[src/rtl/add_controller.sv]
// -----------------------------------------------------------------------------
// add_controller
//
// Moore FSM that sequences the 6-bit add datapath through
//   result = (a + b + 3*N) + (a + 3)  (mod 64)
// where N is iter_cnt sampled when start is accepted.
//
// State walk: IDLE -> LOAD -> ACC (N cycles) -> YSTEP -> OUT -> DONE -> IDLE
//
// Ports:
//   CLK       in   system clock, rising edge
//   RST_N     in   asynchronous active-low reset
//   start     in   request pulse, honoured only in IDLE
//   iter_cnt  in   [CNT_W] number of ACC passes, sampled on accepted start
//   enx/eny   out  xi / yi register load enables
//   enz       out  result-capture strobe
//   sa        out  adder A select: 1 = a, 0 = xi
//   sb        out  adder B select: 1 = b, 0 = sy-selected operand
//   sc        out  adder C select, always 0
//   sy        out  when sb=0: 1 = yi, 0 = constant 3
//   busy      out  high in every state except IDLE
//   done      out  one-cycle completion pulse
//
// Optional feature (macro ADD_CTRL_ABORT_EN):
//   abort     in   in LOAD/ACC/YSTEP/OUT forces the next state to DONE
//   aborted   out  set on an aborting transition, cleared by the next start
// -----------------------------------------------------------------------------
module add_controller #(
    parameter int CNT_W = 4
) (
    input  logic             CLK,
    input  logic             RST_N,
    input  logic             start,
    input  logic [CNT_W-1:0] iter_cnt,
`ifdef ADD_CTRL_ABORT_EN
    input  logic             abort,
    output logic             aborted,
`endif
    output logic             enx,
    output logic             eny,
    output logic             enz,
    output logic             sa,
    output logic             sb,
    output logic             sc,
    output logic             sy,
    output logic             busy,
    output logic             done
);

    typedef enum logic [2:0] {
        S_IDLE  = 3'd0,
        S_LOAD  = 3'd1,
        S_ACC   = 3'd2,
        S_YSTEP = 3'd3,
        S_OUT   = 3'd4,
        S_DONE  = 3'd5
    } state_e;

    state_e           state_q, state_d;
    logic [CNT_W-1:0] cnt_q, cnt_d;

    // ------------------------------------------------------------------
    // State and counter registers
    // ------------------------------------------------------------------
    // NOTE: sequential state uses non-blocking assignments so every
    // register samples its pre-edge inputs regardless of block order.
    always_ff @(posedge CLK or negedge RST_N) begin
        if (!RST_N) begin
            state_q <= S_IDLE;
            cnt_q   <= '0;
        end else begin
            state_q <= state_d;
            cnt_q   <= cnt_d;
        end
    end

`ifdef ADD_CTRL_ABORT_EN
    logic aborted_q, aborted_d;
    logic abortable;

    always_ff @(posedge CLK or negedge RST_N) begin
        if (!RST_N) begin
            aborted_q <= 1'b0;
        end else begin
            aborted_q <= aborted_d;
        end
    end

    assign aborted   = aborted_q;
    // Only the working states can be cut short; IDLE and DONE ignore abort.
    assign abortable = (state_q == S_LOAD) || (state_q == S_ACC) ||
                       (state_q == S_YSTEP) || (state_q == S_OUT);
`endif

    // ------------------------------------------------------------------
    // Next-state logic
    // ------------------------------------------------------------------
    // NOTE: every signal driven here gets a default first, so no path
    // through the case leaves it unassigned and no latch is inferred.
    always_comb begin
        state_d = S_IDLE;
        cnt_d   = cnt_q;

        unique case (state_q)
            S_IDLE: begin
                if (start) begin
                    state_d = S_LOAD;
                    cnt_d   = iter_cnt;
                end else begin
                    state_d = S_IDLE;
                end
            end
            S_LOAD: begin
                state_d = (cnt_q == '0) ? S_YSTEP : S_ACC;
            end
            S_ACC: begin
                // cnt enters ACC holding N, so leaving on cnt==1 gives
                // exactly N passes; N = 2^CNT_W-1 never overflows.
                cnt_d   = cnt_q - CNT_W'(1);
                state_d = (cnt_q == CNT_W'(1)) ? S_YSTEP : S_ACC;
            end
            S_YSTEP: state_d = S_OUT;
            S_OUT:   state_d = S_DONE;
            S_DONE:  state_d = S_IDLE;
            default: begin
                // Unused encodings fall back to a clean IDLE.
                state_d = S_IDLE;
                cnt_d   = '0;
            end
        endcase

`ifdef ADD_CTRL_ABORT_EN
        if (abort && abortable) begin
            state_d = S_DONE;
        end
`endif
    end

`ifdef ADD_CTRL_ABORT_EN
    always_comb begin
        aborted_d = aborted_q;
        if (state_q == S_IDLE && start) begin
            aborted_d = 1'b0;
        end else if (abort && abortable) begin
            aborted_d = 1'b1;
        end
    end
`endif

    // ------------------------------------------------------------------
    // Moore output decode: registered state only, no input paths
    // ------------------------------------------------------------------
    always_comb begin
        enx  = 1'b0;
        eny  = 1'b0;
        enz  = 1'b0;
        sa   = 1'b0;
        sb   = 1'b0;
        sc   = 1'b0;
        sy   = 1'b0;
        busy = 1'b0;
        done = 1'b0;

        unique case (state_q)
            S_IDLE: ;
            S_LOAD: begin          // xi <= a + b
                sa   = 1'b1;
                sb   = 1'b1;
                enx  = 1'b1;
                busy = 1'b1;
            end
            S_ACC: begin           // xi <= xi + 3
                enx  = 1'b1;
                busy = 1'b1;
            end
            S_YSTEP: begin         // yi <= a + 3
                sa   = 1'b1;
                eny  = 1'b1;
                busy = 1'b1;
            end
            S_OUT: begin           // adder shows xi + yi for capture
                sy   = 1'b1;
                enz  = 1'b1;
                busy = 1'b1;
            end
            S_DONE: begin
                done = 1'b1;
                busy = 1'b1;
            end
            default: ;
        endcase
    end

endmodule

[config.mk]
export PLATFORM = ihp-sg13g2
export DESIGN_NAME = add_controller
export DESIGN_NICKNAME = d
export VERILOG_FILES = /design/src/rtl/add_controller.sv
export SDC_FILE = /design/constraint.sdc
export NUM_CORES = 1
export LEC_CHECK = 0
export BUFFER_PORTS_ARGS = -buffer_cell sg13g2_buf_2
export CAP_MARGIN = 20
export CORE_AREA = 18 18 81 84
export CTS_CLUSTER_DIAMETER = 50
export DETAILED_ROUTE_END_ITERATION = 8
export DIE_AREA = 0 0 99 102
export PLACE_DENSITY_LB_ADDON = 0.15
export SLEW_MARGIN = 20
export SYNTH_ARGS = -nofsm -noshare
export SYNTH_HDL_FRONTEND = slang
export SYNTH_SLANG_ARGS = --single-unit
[constraint.sdc]
create_clock -name CLK -period 0.8 [get_ports CLK]
set_input_delay 0.24 -clock CLK [delete_from_list [all_inputs] [get_ports CLK]]
set_output_delay 0.24 -clock CLK [all_outputs]
set_load 0.02 [all_outputs]
# Word level (Yosys, flattened, before mapping)
# Index checks and enable logic that the tools add are counted.
[classes]
add_sub_neg = 1
n_eq_ne = 7
mux = 13
bitwise_logic = 1
n_reduce_logical = 7
[op_table]
columns = ["operator", "count"]
rows = [
  ["$pmux 3 s5", 1],
  ["$pmux 4 s3", 1],
  ["$mux 1", 10],
  ["$eq 3x2->1 const B", 2],
  ["$eq 3x3->1 const B", 2],
  ["$reduce_or 5->1", 1],
  ["$eq 4x1->1 const B", 1],
  ["$logic_not 4->1", 1],
  ["$mux 4", 1],
  ["$reduce_or 2->1", 2],
  ["$reduce_or 4->1", 1],
  ["$sub 4x1->4 const B", 1],
  ["$eq 3x1->1 const B", 1],
  ["$logic_not 3->1", 1],
  ["$ne 2x2->1 const B", 1],
  ["$reduce_and 2->1", 1],
  ["$not 1->1", 1],
]
[word_totals]
regBits = 7
inputBits = 7
out_inout_bits = 9
wordCells = 31

# Longest topological paths before layout
# Gate-level depths: netlist of the first run.
[depth]
ltp_word = 4
ltp_mapped = 5
depth_no_buf = 5

# Worst setup path after synthesis of the first run
# No wires, ideal clock.
[synth_path]
kind = "register -> output"
from = "reg state_q[1]"
to = "out sy"
arrival_time_ps = 654
required_ps = 560
setup_slack_ps = -94
stages_incl_launch_ff = 5
cell_sequence = "dfrbpq_1 buf_16 nor2_1 and2_1 buf_1"
[synth_between]
elab_chain_cells = 2
[synth_lines]
columns = ["item", "line", "source"]
rows = [
  ["start: declaration", "59", "state_e state_q, state_d;"],
  ["start signal: assignment", "72", "state_q <= state_d;"],
  ["$eq 3x3->1", "n/a", ""],
  ["$mux 1", "n/a", ""],
  ["end: declaration", "45", "output logic sy,"],
]
# No other way between the ends.

# Worst setup path after layout of the first run
[layout_path]
from = "reg state_q[0]"
to = "out sy"
[layout_between]
elab_chain_cells = 2
[layout_lines]
columns = ["item", "line", "source"]
rows = [
  ["$eq 3x3->1", "164", "unique case (state_q)"],
  ["$mux 1", "164", ""],
]
# No other way between the ends.

==> out/qor.yml, run 1 <==
status: "complete, but fails checks"
violations: "negative setup slack"
synth_warnings: 1
rsz0062_at_grt: "yes"
critical-path-top-delay-family: "flip-flops"
clkTransAtPathRegs_ns: 0.05
cts_max_path_buffers: 2
fin_area_um2: 1310
synth-compound-area-share_pct: 18.8
critPathKind: "flop to primary output"
nets: 107
nWellTaps: 0
n_antenna_cell: 0
fill_cells: 273
setup_viol: 13
die_h_um: 102
cp_slowest_cell: "dfrbpq_2"
grtUsageTotal_pct: 2.95
muxShareOfSynthArea_pct: 0
numCtsBuffers: 3
worstPathArrival_ns: 0.72
grt_pass1_wl_um: 3190
whs_path_depth: 2
multi_input_area_um2: 423
layout_setup_ws_ns: -0.159
cts_htree_levels: 1
start_util_pct: 20.6
postCtsHoldBufs: 0
regArea_um2: 348
fin_cells: 99
cts_root_buffer: "buf_2"
drv_cap: 0
ioPinCount: 16
crit_top_cell: "buf_8"
port_buffers: 14
finalCritPeriodShare_pct: 120
avgSynthCellArea_um2: 14.5
area_growth_pct: 58.3
required_ns: 0.56
r2r_cells: 6
max_freq_mhz: 1040
postRouteAntennaNets: 0
dpl_cell_area_um2: 1040
power_leakage_nw: 178
grt_pass1_vias: 537
synthTopCellsByArea: "dfrbpq_1, o21ai_1, nor2_1"
fin_setup_tns_ns: -1.46
fin_worst_skew_ns: 0.00378
max-slew-margin-rel_pct: 92.6
dr.pass1.iters: 2
r2r-start: "state_q[2]$_DFF_PN0_"
routedWlPerCell_um: 20.1
hold_violations: 0
path_max_fanout: 5
synth_comb_area_leader: "simple AND/OR/NAND/NOR gates"
cts_tree: "built"
hpwl_um: 1510
hp-class: "flop to flop"
drive_gt1_share_pct: 39.4
place_ws_ns: -0.0717
synth_xor_area_share_pct: 0
p_per_area_nw_per_um2: 1810
die-area_um2: 10100
start_kind: "flop"
syn_nets: 64
drc: 0
final_util_pct: 32.7
syn_inst: 57
clock-sinks: 7
num_vias: 501
crit_chain: "buf_8, nor2_2, and2_2, buf_8"
antenna_found_initial: 0
finalMaxSlewViolations: 0
min-delay-start: "cnt_q[3]$_DFFE_PN0P_"
drv_fanout: 0
holdPathEnd: "cnt_q[3]$_DFFE_PN0P_"
worstMarginPinSlew_ns: 0.185
min_period_ns: 0.959
routed_via_density: 5.06
die_w_um: 99
wirelength_um: 1990
clkLatencyLatePin_ns: 0.15
first_iter_violations: 38
ys_ff_latch: 7
ys_seq_area_share_pct: 41.5
r2r_slack_ns: -0.08
synthSimpleGateAreaFrac_pct: 27.9
critPathMaxStageDelay_ns: 0.22
synth_top_cell_by_area: "dfrbpq_1"
ys_types: 22
gp_congestion: 0.455
peakVddDrop_mv: 8.06
syn_area_um2: 827
coreArea_um2: 4010
r2r_end: "cnt_q[2]$_DFFE_PN0P_"
synth_top_area_share_pct: 41.5
path_buf_inv: 2
grt-ovfl-total: 0
grt_max_degree: 9
critPathCaptureType: "primary output"
core.rowCount: 17
placed_cells: 86
[worst reg2reg max path: cells and delay by family, from the launching register on]
| kind | cells | stage delay [ns] |
|---|---|---|
| buffers and inverters | 3 | 0.28 |
| and+or+nand+nor | 1 | 0.11 |
| AOI/OAI and AO/OA | 2 | 0.17 |
| DFF | 1 | 0.20 |
[power breakdown]
part | switching, mW | internal, mW
Combinational | 0.619 | 0.770
Clock | 0.0782 | 0.0777
Sequential | 0.125 | 0.697
Total | 0.822 | 1.55
[timing repair]
item                                    in CTS  in global routing
endpoints found under the setup margin      13                 13
pin swaps                                    3                  4
gates resized for setup                     16                  5
setup buffers                                7                  2
[placed cells by master (no fill, tap or decap)]
master / Yosys / layout
nor3_1: 5 / 3
nor2_1: 7 / 5
a22oi_1: 3 / 3
a221oi_1: 1 / 1
or2_1: 1 / 1
a21oi_2: 0 / 1
nor3_2: 1 / 3
tielo: 1 / 1
nand2_1: 2 / 2
or4_1: 1 / 1
buf_8: 0 / 9
nand3_1: 1 / 1
inv_1: 4 / 4
inv_2: 0 / 1
nand2b_1: 2 / 1
and2_2: 0 / 2
nand2b_2: 1 / 2
nor2_2: 0 / 2
a21oi_1: 3 / 2
buf_2: 1 / 16
o21ai_1: 9 / 9
dfrbpq_2: 0 / 3
nor4_1: 1 / 1
buf_1: 2 / 20
nor2b_1: 1 / 1
dfrbpq_1: 7 / 4
[logic make-up after synthesis]
kind of cell / Yosys count
buffers and inverters: 8
AO/OA/AOI/OAI: 16
AND/OR/NAND/NOR: 25
other: 1
flip-flops: 7
[metal layers]
metal	GRT usage, %	routed length [µm]	vias up	part of all wire [%]
Metal4	0	24	0	1.2
Metal2	8.70	1290	215	65
Metal5	0	0	-	0
Metal3	3.64	675	2	34
Metal1	-	-	284	-
[cells in the mapped netlist (all sizes together)]
library cell  count
o21ai             9
a22oi             3
and2              2
inv               4
nor3              6
dfrbpq            7
tielo             1
nand2             2
or4               1
nor2b             1
nor2              7
nand3             1
nor4              1
or2               1
a221oi            1
a21oi             3
buf               4
nand2b            3
[sequential cells by signal, summed over array words and instances, names as in the netlist]
name     count
state_q      3
cnt_q        4
[worst max path at each step]
stage                               startpoint                    to  slack, ns  cells after the start
after global routing      state_q[0]$_DFF_PN0_                    sy      -0.22                      4
final                     state_q[0]$_DFF_PN0_                    sy      -0.16                      4
after detailed placement                 start  cnt_q[0]$_DFFE_PN0P_      -0.07                      6
after global placement    state_q[0]$_DFF_PN0_  cnt_q[2]$_DFFE_PN0P_      -0.09                      4
after floorplan           state_q[1]$_DFF_PN0_                    sy      -0.02                      4
after CTS                 state_q[0]$_DFF_PN0_                    sy      -0.17                      4
[final cells by class]
class                   instances  area share [%]
flip-flops and latches          7            26.6
clock inverters                 1           0.416
multi-input cells              41            32.3
tie cells                       1           0.554
clock buffers                   3            2.08
inverters                       4            1.80
repair buffers                 42            36.3
[through the flow]
step	hold WS [ns]	power, mW
2_1_floorplan	0.278	1.45
3_3_place_gp	0.292	1.78
3_5_place_dp	0.298	1.76
4_1_cts	0.304	2.25
5_1_grt	0.307	2.53
6_report	0.312	2.37
Note: power is estimated with default switching activity, not from simulation.
==> inputs of run 2 (changes only) <==
- PLACE_DENSITY: default -> 0.4
- PLACE_DENSITY_LB_ADDON: 0.15 -> default
==> run 2 against run 1 <==
Against the previous run: the flow still finishes with violations (negative setup slack); first-iteration DRC count down 76%; register-to-register slack about the same; hold slack got worse by 0.0040 ns; critical endpoint is now sb; largest power group unchanged.
==> out/qor.yml, run 2 (synthesis results as in run 1) <==
path_buf_inv: 2  # unchanged
critical-path-top-delay-family: "flip-flops"
rsz0062_at_grt: "yes"
antenna_found_initial: 0  # unchanged
regMostFlops: "cnt_q"
dr.pass1.iters: 4  # +2
numCtsBuffers: 3  # unchanged
fin_area_um2: 1240  # -5.5%
path_max_fanout: 4  # -1
p_switching_mw: 0.766  # -6.8%
cts_tree: "built"
coreArea_um2: 4010  # unchanged
finalMaxSlewViolations: 0  # unchanged
placed_cells: 83  # -3.5%
fin_worst_skew_ns: 0.00126  # -0.00252 ns
peakVddDrop_mv: 10.2  # +27%
layout_commonest_cell: "buf_2"
min-delay-start: "iter_cnt[0]"
hpwl_um: 1500  # -0.50%
final_util_pct: 30.9  # -1.8 points
drc: 0  # unchanged
reg_top3: "cnt_q: 4 flops, state_q: 3 flops"
cts_max_path_buffers: 2  # unchanged
drv_fanout: 0  # unchanged
swShare_pct: 34.5  # -0.19 points
die_h_um: 102  # unchanged
first_iter_violations: 9  # -76%
cp_slowest_cell: "dfrbpq_2"
start_util_pct: 20.6  # unchanged
routed_via_density: 5.07  # about the same
status: "complete, but fails checks"
clkLatencyLatePin_ns: 0.14  # about the same
cp-startpoint: "state_q[2]$_DFF_PN0_"
drv_cap: 0  # unchanged
routedWlPerCell_um: 20.3  # +0.69%
worstMarginPinSlew_ns: 0.153  # -0.0319 ns
dr_wl_metal4_um: 1  # -96%
num_vias: 466  # -7.0%
pwr-share-comb_pct: 55.3  # -3.4 points
die_w_um: 99  # unchanged
critPathCaptureType: "primary output"
violations: "negative setup slack"
nWellTaps: 0  # unchanged
wl_metal2_um: 1250  # -3.6%
grtUsageTotal_pct: 2.78  # -0.17 points
drive_gt1_share_pct: 41.3  # +1.9 points
start_kind: "flop"
core.rowCount: 17  # unchanged
wirelength_um: 1860  # -6.4%
route.metal3.wl_um: 616  # -8.7%
critPathMaxStageDelay_ns: 0.22  # about the same
max-slew-margin-rel_pct: 93.9  # +1.3 points
critPathKind: "flop to primary output"
largest_register_ffs: 4  # unchanged
postRouteAntennaNets: 0  # unchanged
power.total_mw: 2.22  # -6.3%
clkTransAtPathRegs_ns: 0.04  # about the same
grt_max_degree: 9  # unchanged
fin_cells: 92  # -7.1%
clock-sinks: 7  # unchanged
die-area_um2: 10100  # unchanged
cts_root_buffer: "buf_2"
port_buffers: 14  # unchanged
dpl_cell_area_um2: 1020  # -2.4%
clock_power_share_pct: 6.9  # +0.3 points
finalCritPeriodShare_pct: 122  # +2.0 points
place_ws_ns: -0.0733  # -0.00170 ns
p_per_area_nw_per_um2: 1790  # -0.79%
max_freq_mhz: 1030  # -1.6%
gp_congestion: 0.451  # -0.81%
layout_setup_ws_ns: -0.175  # -0.0160 ns
postCtsHoldBufs: 0  # unchanged
grt_pass1_vias: 488  # -9.1%
nets: 100  # -6.5%
ioPinCount: 16  # unchanged
fin_setup_tns_ns: -1.52  # -0.0596 ns
required_ns: 0.56  # about the same
power_frac_seq_pct: 37.8  # +3.1 points
setup_viol: 13  # unchanged
worstPathArrival_ns: 0.74  # +0.02 ns
r2r-start: "state_q[2]$_DFF_PN0_"
cts_htree_levels: 1  # unchanged
area_growth_pct: 49.6
power_leakage_nw: 181  # +1.2%
layout_common_cells: "buf_2, buf_1, o21ai_1"
hold_violations: 0  # unchanged
min_period_ns: 0.975  # +0.0160 ns
hp-class: "input pin to flop"
grt_pass1_wl_um: 3050  # -4.5%
p_int_mw: 1.45  # -6.0%
n_antenna_cell: 0  # unchanged
crit_chain: "nand2b_2, buf_1, nor2_2, buf_2"
grt-ovfl-total: 0  # unchanged
fill_cells: 280  # +2.6%
holdWs_ns: 0.308  # -0.00396 ns
[run 2: cell types whose count changed in the layout (fill, tap and decap cells not counted), sizes merged]
cell / change
buf: -7
[run 2: final cells by class]
class	count	area [µm²]	share of cell area [%]
Timing Repair Buffer	35	417	33.7
Multi-Input combinational cell	41	408	33.0
Sequential cell	7	348	28.2
Clock buffer	3	27.2	2.20
Inverter	4	23.6	1.91
Tie cell	1	7.26	0.587
Clock inverter	1	5.44	0.440
[run 2: power by group through the flow]
stage               sequential [mW]  combinational (mW)  clock (mW)
floorplan                     0.778               0.670           0
detailed placement            0.819               0.914           0
global placement              0.825               0.920           0
CTS                           0.823                1.07       0.160
global route                  0.864                1.35       0.174
finish                        0.838                1.23       0.153
[run 2: final timing paths]
| check | end | cells past startpoint | slack (ns) |
|---|---|---|---|
| setup / recovery | sb | 4 | -0.18 |
| hold / removal | cnt_q[0]$_DFFE_PN0P_ | 3 | 0.31 |
| setup reg to reg | cnt_q[2]$_DFFE_PN0P_ | 6 | -0.09 |
| hold reg to reg | cnt_q[3]$_DFFE_PN0P_ | 2 | 0.33 |
| max in group asynchronous | state_q[2]$_DFF_PN0_ | 1 | 0.44 |
| min in group asynchronous | cnt_q[1]$_DFFE_PN0P_ | 1 | 0.34 |
[run 2: per-layer routing]
| layer | GRT usage (%) | vias up | share of wire (%) |
|---|---|---|---|
| Metal5 | 0 | - | 0 |
| Metal4 | 0 | 0 | 0.054 |
| Metal3 | 3.53 | 2 | 33 |
| Metal2 | 8.09 | 193 | 67 |
| Metal1 | - | 271 | - |
[run 2: timing repair]
| item | CTS | global route |
|---|---|---|
| pin swaps | 3 | 8 |
| resized for setup | 9 | 9 |
| setup endpoints to repair | 13 | 13 |
| setup buffers | 4 | 1 |
[run 2: worst register-to-register path: stages (launching register included)]
cell and delay [ns]:
dfrbpq_2 0.22, buf_8 0.09, nor3_2 0.10, buf_1 0.08, buf_2 0.09, a22oi_1 0.07, o21ai_1 0.11
==> inputs of run 3 (changes only) <==
- CTS_BUF_LIST: default -> sg13g2_buf_16
==> run 3 against run 2 <==
Against the previous run: the run still ends with negative setup slack unresolved; design area grew 8.2%; wire length down 0.21%; combinational power barely moved; sequential power about the same; critical path depth is the same; register-to-register slack improved by 0.04 ns; non-clock buffer count decreased by 1; clock skew shrank 0.0011 ns; count of clock-buffer cells in the layout unchanged; sequential share of layout area down 2.1 points; die area did not move; critical endpoint unchanged.
==> out/qor.yml, run 3 (synthesis results as in run 1) <==
status: "complete, but fails checks"
violations: "negative setup slack"
cts_root_buffer: "buf_16"
finalCritPeriodShare_pct: 117  # -4.9 points
port_buffers: 14  # unchanged
power_frac_seq_pct: 30.7  # -7.1 points
cts_htree_levels: 1  # unchanged
p_per_area_nw_per_um2: 2040  # +14%
wirelength_um: 1860  # -0.21%
nets: 99  # -1.0%
power_leakage_nw: 178  # -1.6%
first_iter_violations: 22  # +13
nWellTaps: 0  # unchanged
drc: 0  # unchanged
dr.pass1.iters: 4  # unchanged
clkLatencyLatePin_ns: 0.12  # -0.02 ns
postRouteAntennaNets: 0  # unchanged
fin_worst_skew_ns: 0.000177  # -0.00108 ns
grt_pass1_wl_um: 3070  # +0.72%
core.rowCount: 17  # unchanged
cts_max_path_buffers: 2  # unchanged
die_w_um: 99  # unchanged
drv_cap: 0  # unchanged
rsz0062_at_grt: "yes"
n_antenna_cell: 0  # unchanged
clock-sinks: 7  # unchanged
grtUsageTotal_pct: 2.82  # +0.031 points
finalMaxSlewViolations: 0  # unchanged
max_freq_mhz: 1070  # +4.2%
clkTransAtPathRegs_ns: 0.02  # -0.02 ns
antenna_found_initial: 0  # unchanged
worstMarginPinSlew_ns: 0.155  # +0.00187 ns
dr_wl_metal4_um: 1  # unchanged
die_h_um: 102  # unchanged
die-area_um2: 10100  # unchanged
peakVddDrop_mv: 10.2  # about the same
pwr-share-comb_pct: 44.5  # -11 points
p_switching_mw: 0.817  # +6.7%
regArea_um2: 348  # unchanged
layout_commonest_cell: "buf_2"
place_ws_ns: -0.0733  # unchanged
route.metal3.wl_um: 612  # -0.65%
grt_max_degree: 9  # unchanged
grt-ovfl-total: 0  # unchanged
topRoutingLayerUsed: "Metal4"
cts_tree: "built"
worstPathArrival_ns: 0.70  # -0.04 ns
ioPinCount: 16  # unchanged
setup_viol: 13  # unchanged
path_max_fanout: 4  # unchanged
drv_fanout: 0  # unchanged
regMostFlops: "cnt_q"
power.total_mw: 2.74  # +23%
hp-class: "flop to flop"
grt_pass1_vias: 491  # +0.61%
drive_gt1_share_pct: 41.8  # +0.45 points
postCtsHoldBufs: 0  # unchanged
largest_register_ffs: 4  # unchanged
swShare_pct: 29.9  # -4.6 points
fill_cells: 271  # -3.2%
critPathCaptureType: "primary output"
layout_setup_ws_ns: -0.136  # +0.0389 ns
numCtsBuffers: 3  # unchanged
reg_top3: "cnt_q: 4 flops, state_q: 3 flops"
num_vias: 469  # +0.64%
hpwl_um: 1500  # unchanged
hold_violations: 0  # unchanged
multi_input_area_um2: 408  # unchanged
routed_via_density: 5.15  # +1.7%
start_util_pct: 20.6  # unchanged
area_growth_pct: 61.8
min_period_ns: 0.936  # -0.0389 ns
critPathKind: "flop to primary output"
routedWlPerCell_um: 20.4  # +0.88%
layout_common_cells: "buf_2, buf_1, o21ai_1"
wl_metal2_um: 1250  # unchanged
max-slew-margin-rel_pct: 93.8  # about the same
required_ns: 0.56  # about the same
start_kind: "flop"
gp_congestion: 0.451  # unchanged
clock_power_share_pct: 24.8  # +18 points
p_int_mw: 1.92  # +32%
coreArea_um2: 4010  # unchanged
[run 3: cell count changes in the layout (fill, tap and decap cells not counted), sizes merged]
cell,before,now
buf,38,37
[run 3: power by group through the flow]
| stage | Clock (mW) | Combinational [mW] | Sequential, mW |
|---|---|---|---|
| global placement | 0 | 0.920 | 0.825 |
| finish | 0.677 | 1.22 | 0.841 |
| detailed placement | 0 | 0.914 | 0.819 |
| global route | 0.703 | 1.34 | 0.868 |
| CTS | 0.684 | 1.07 | 0.827 |
| floorplan | 0 | 0.670 | 0.778 |
[run 3: critical path, cell delays in order (launching register included)]
cell,delay (ns)
dfrbpq_2,0.21
nand2b_2,0.14
buf_1,0.09
nor2_2,0.04
buf_2,0.10
[run 3: final timing paths]
path / endpoint / slack, ns / cells after the start / start
max: sb / -0.14 / 4 / state_q[2]$_DFF_PN0_
min: cnt_q[3]$_DFFE_PN0P_ / 0.32 / 2 / cnt_q[3]$_DFFE_PN0P_
max reg2reg: cnt_q[2]$_DFFE_PN0P_ / -0.05 / 5 / state_q[2]$_DFF_PN0_
min reg2reg: cnt_q[3]$_DFFE_PN0P_ / 0.32 / 2 / cnt_q[3]$_DFFE_PN0P_
max in group asynchronous: state_q[2]$_DFF_PN0_ / 0.41 / 1 / RST_N
min in group asynchronous: cnt_q[1]$_DFFE_PN0P_ / 0.37 / 1 / RST_N
[run 3: layout make-up]
cell class	instances	share of cell area, %
clock inverter	1	0.407
timing repair buffer	34	30.6
tie	1	0.542
clock buffer	3	10.2
inverter	4	1.76
sequential	7	26.0
multi-input combinational	41	30.5
[run 3: per-layer routing]
metal	vias up	global-route usage, %
Metal5	-	0
Metal4	0	0
Metal3	2	3.64
Metal2	197	8.09
Metal1	270	-
[run 3: what timing repair did]
item	4_1_cts	5_1_grt
setup buffers	4	1
endpoints found under the setup margin	13	13
pin swaps	3	6
resized for setup	9	10
[run 3: through the flow]
| step | cell area, µm² | util, % | cells | hold WS (ns) | setup TNS (ns) |
|---|---|---|---|---|---|
| 2_1_floorplan | 851 | - | 57 | 0.278 | -0.0340 |
| 3_3_place_gp | 1020 | 25.4 | 83 | 0.312 | -0.446 |
| 3_5_place_dp | 1020 | 25.4 | 83 | 0.311 | -0.485 |
| 4_1_cts | 1260 | 31.4 | 91 | 0.315 | -1.20 |
| 5_1_grt | 1340 | 33.4 | 91 | 0.341 | -1.73 |
| 6_report | 1340 | 33.4 | 91 | 0.321 | -1.10 |
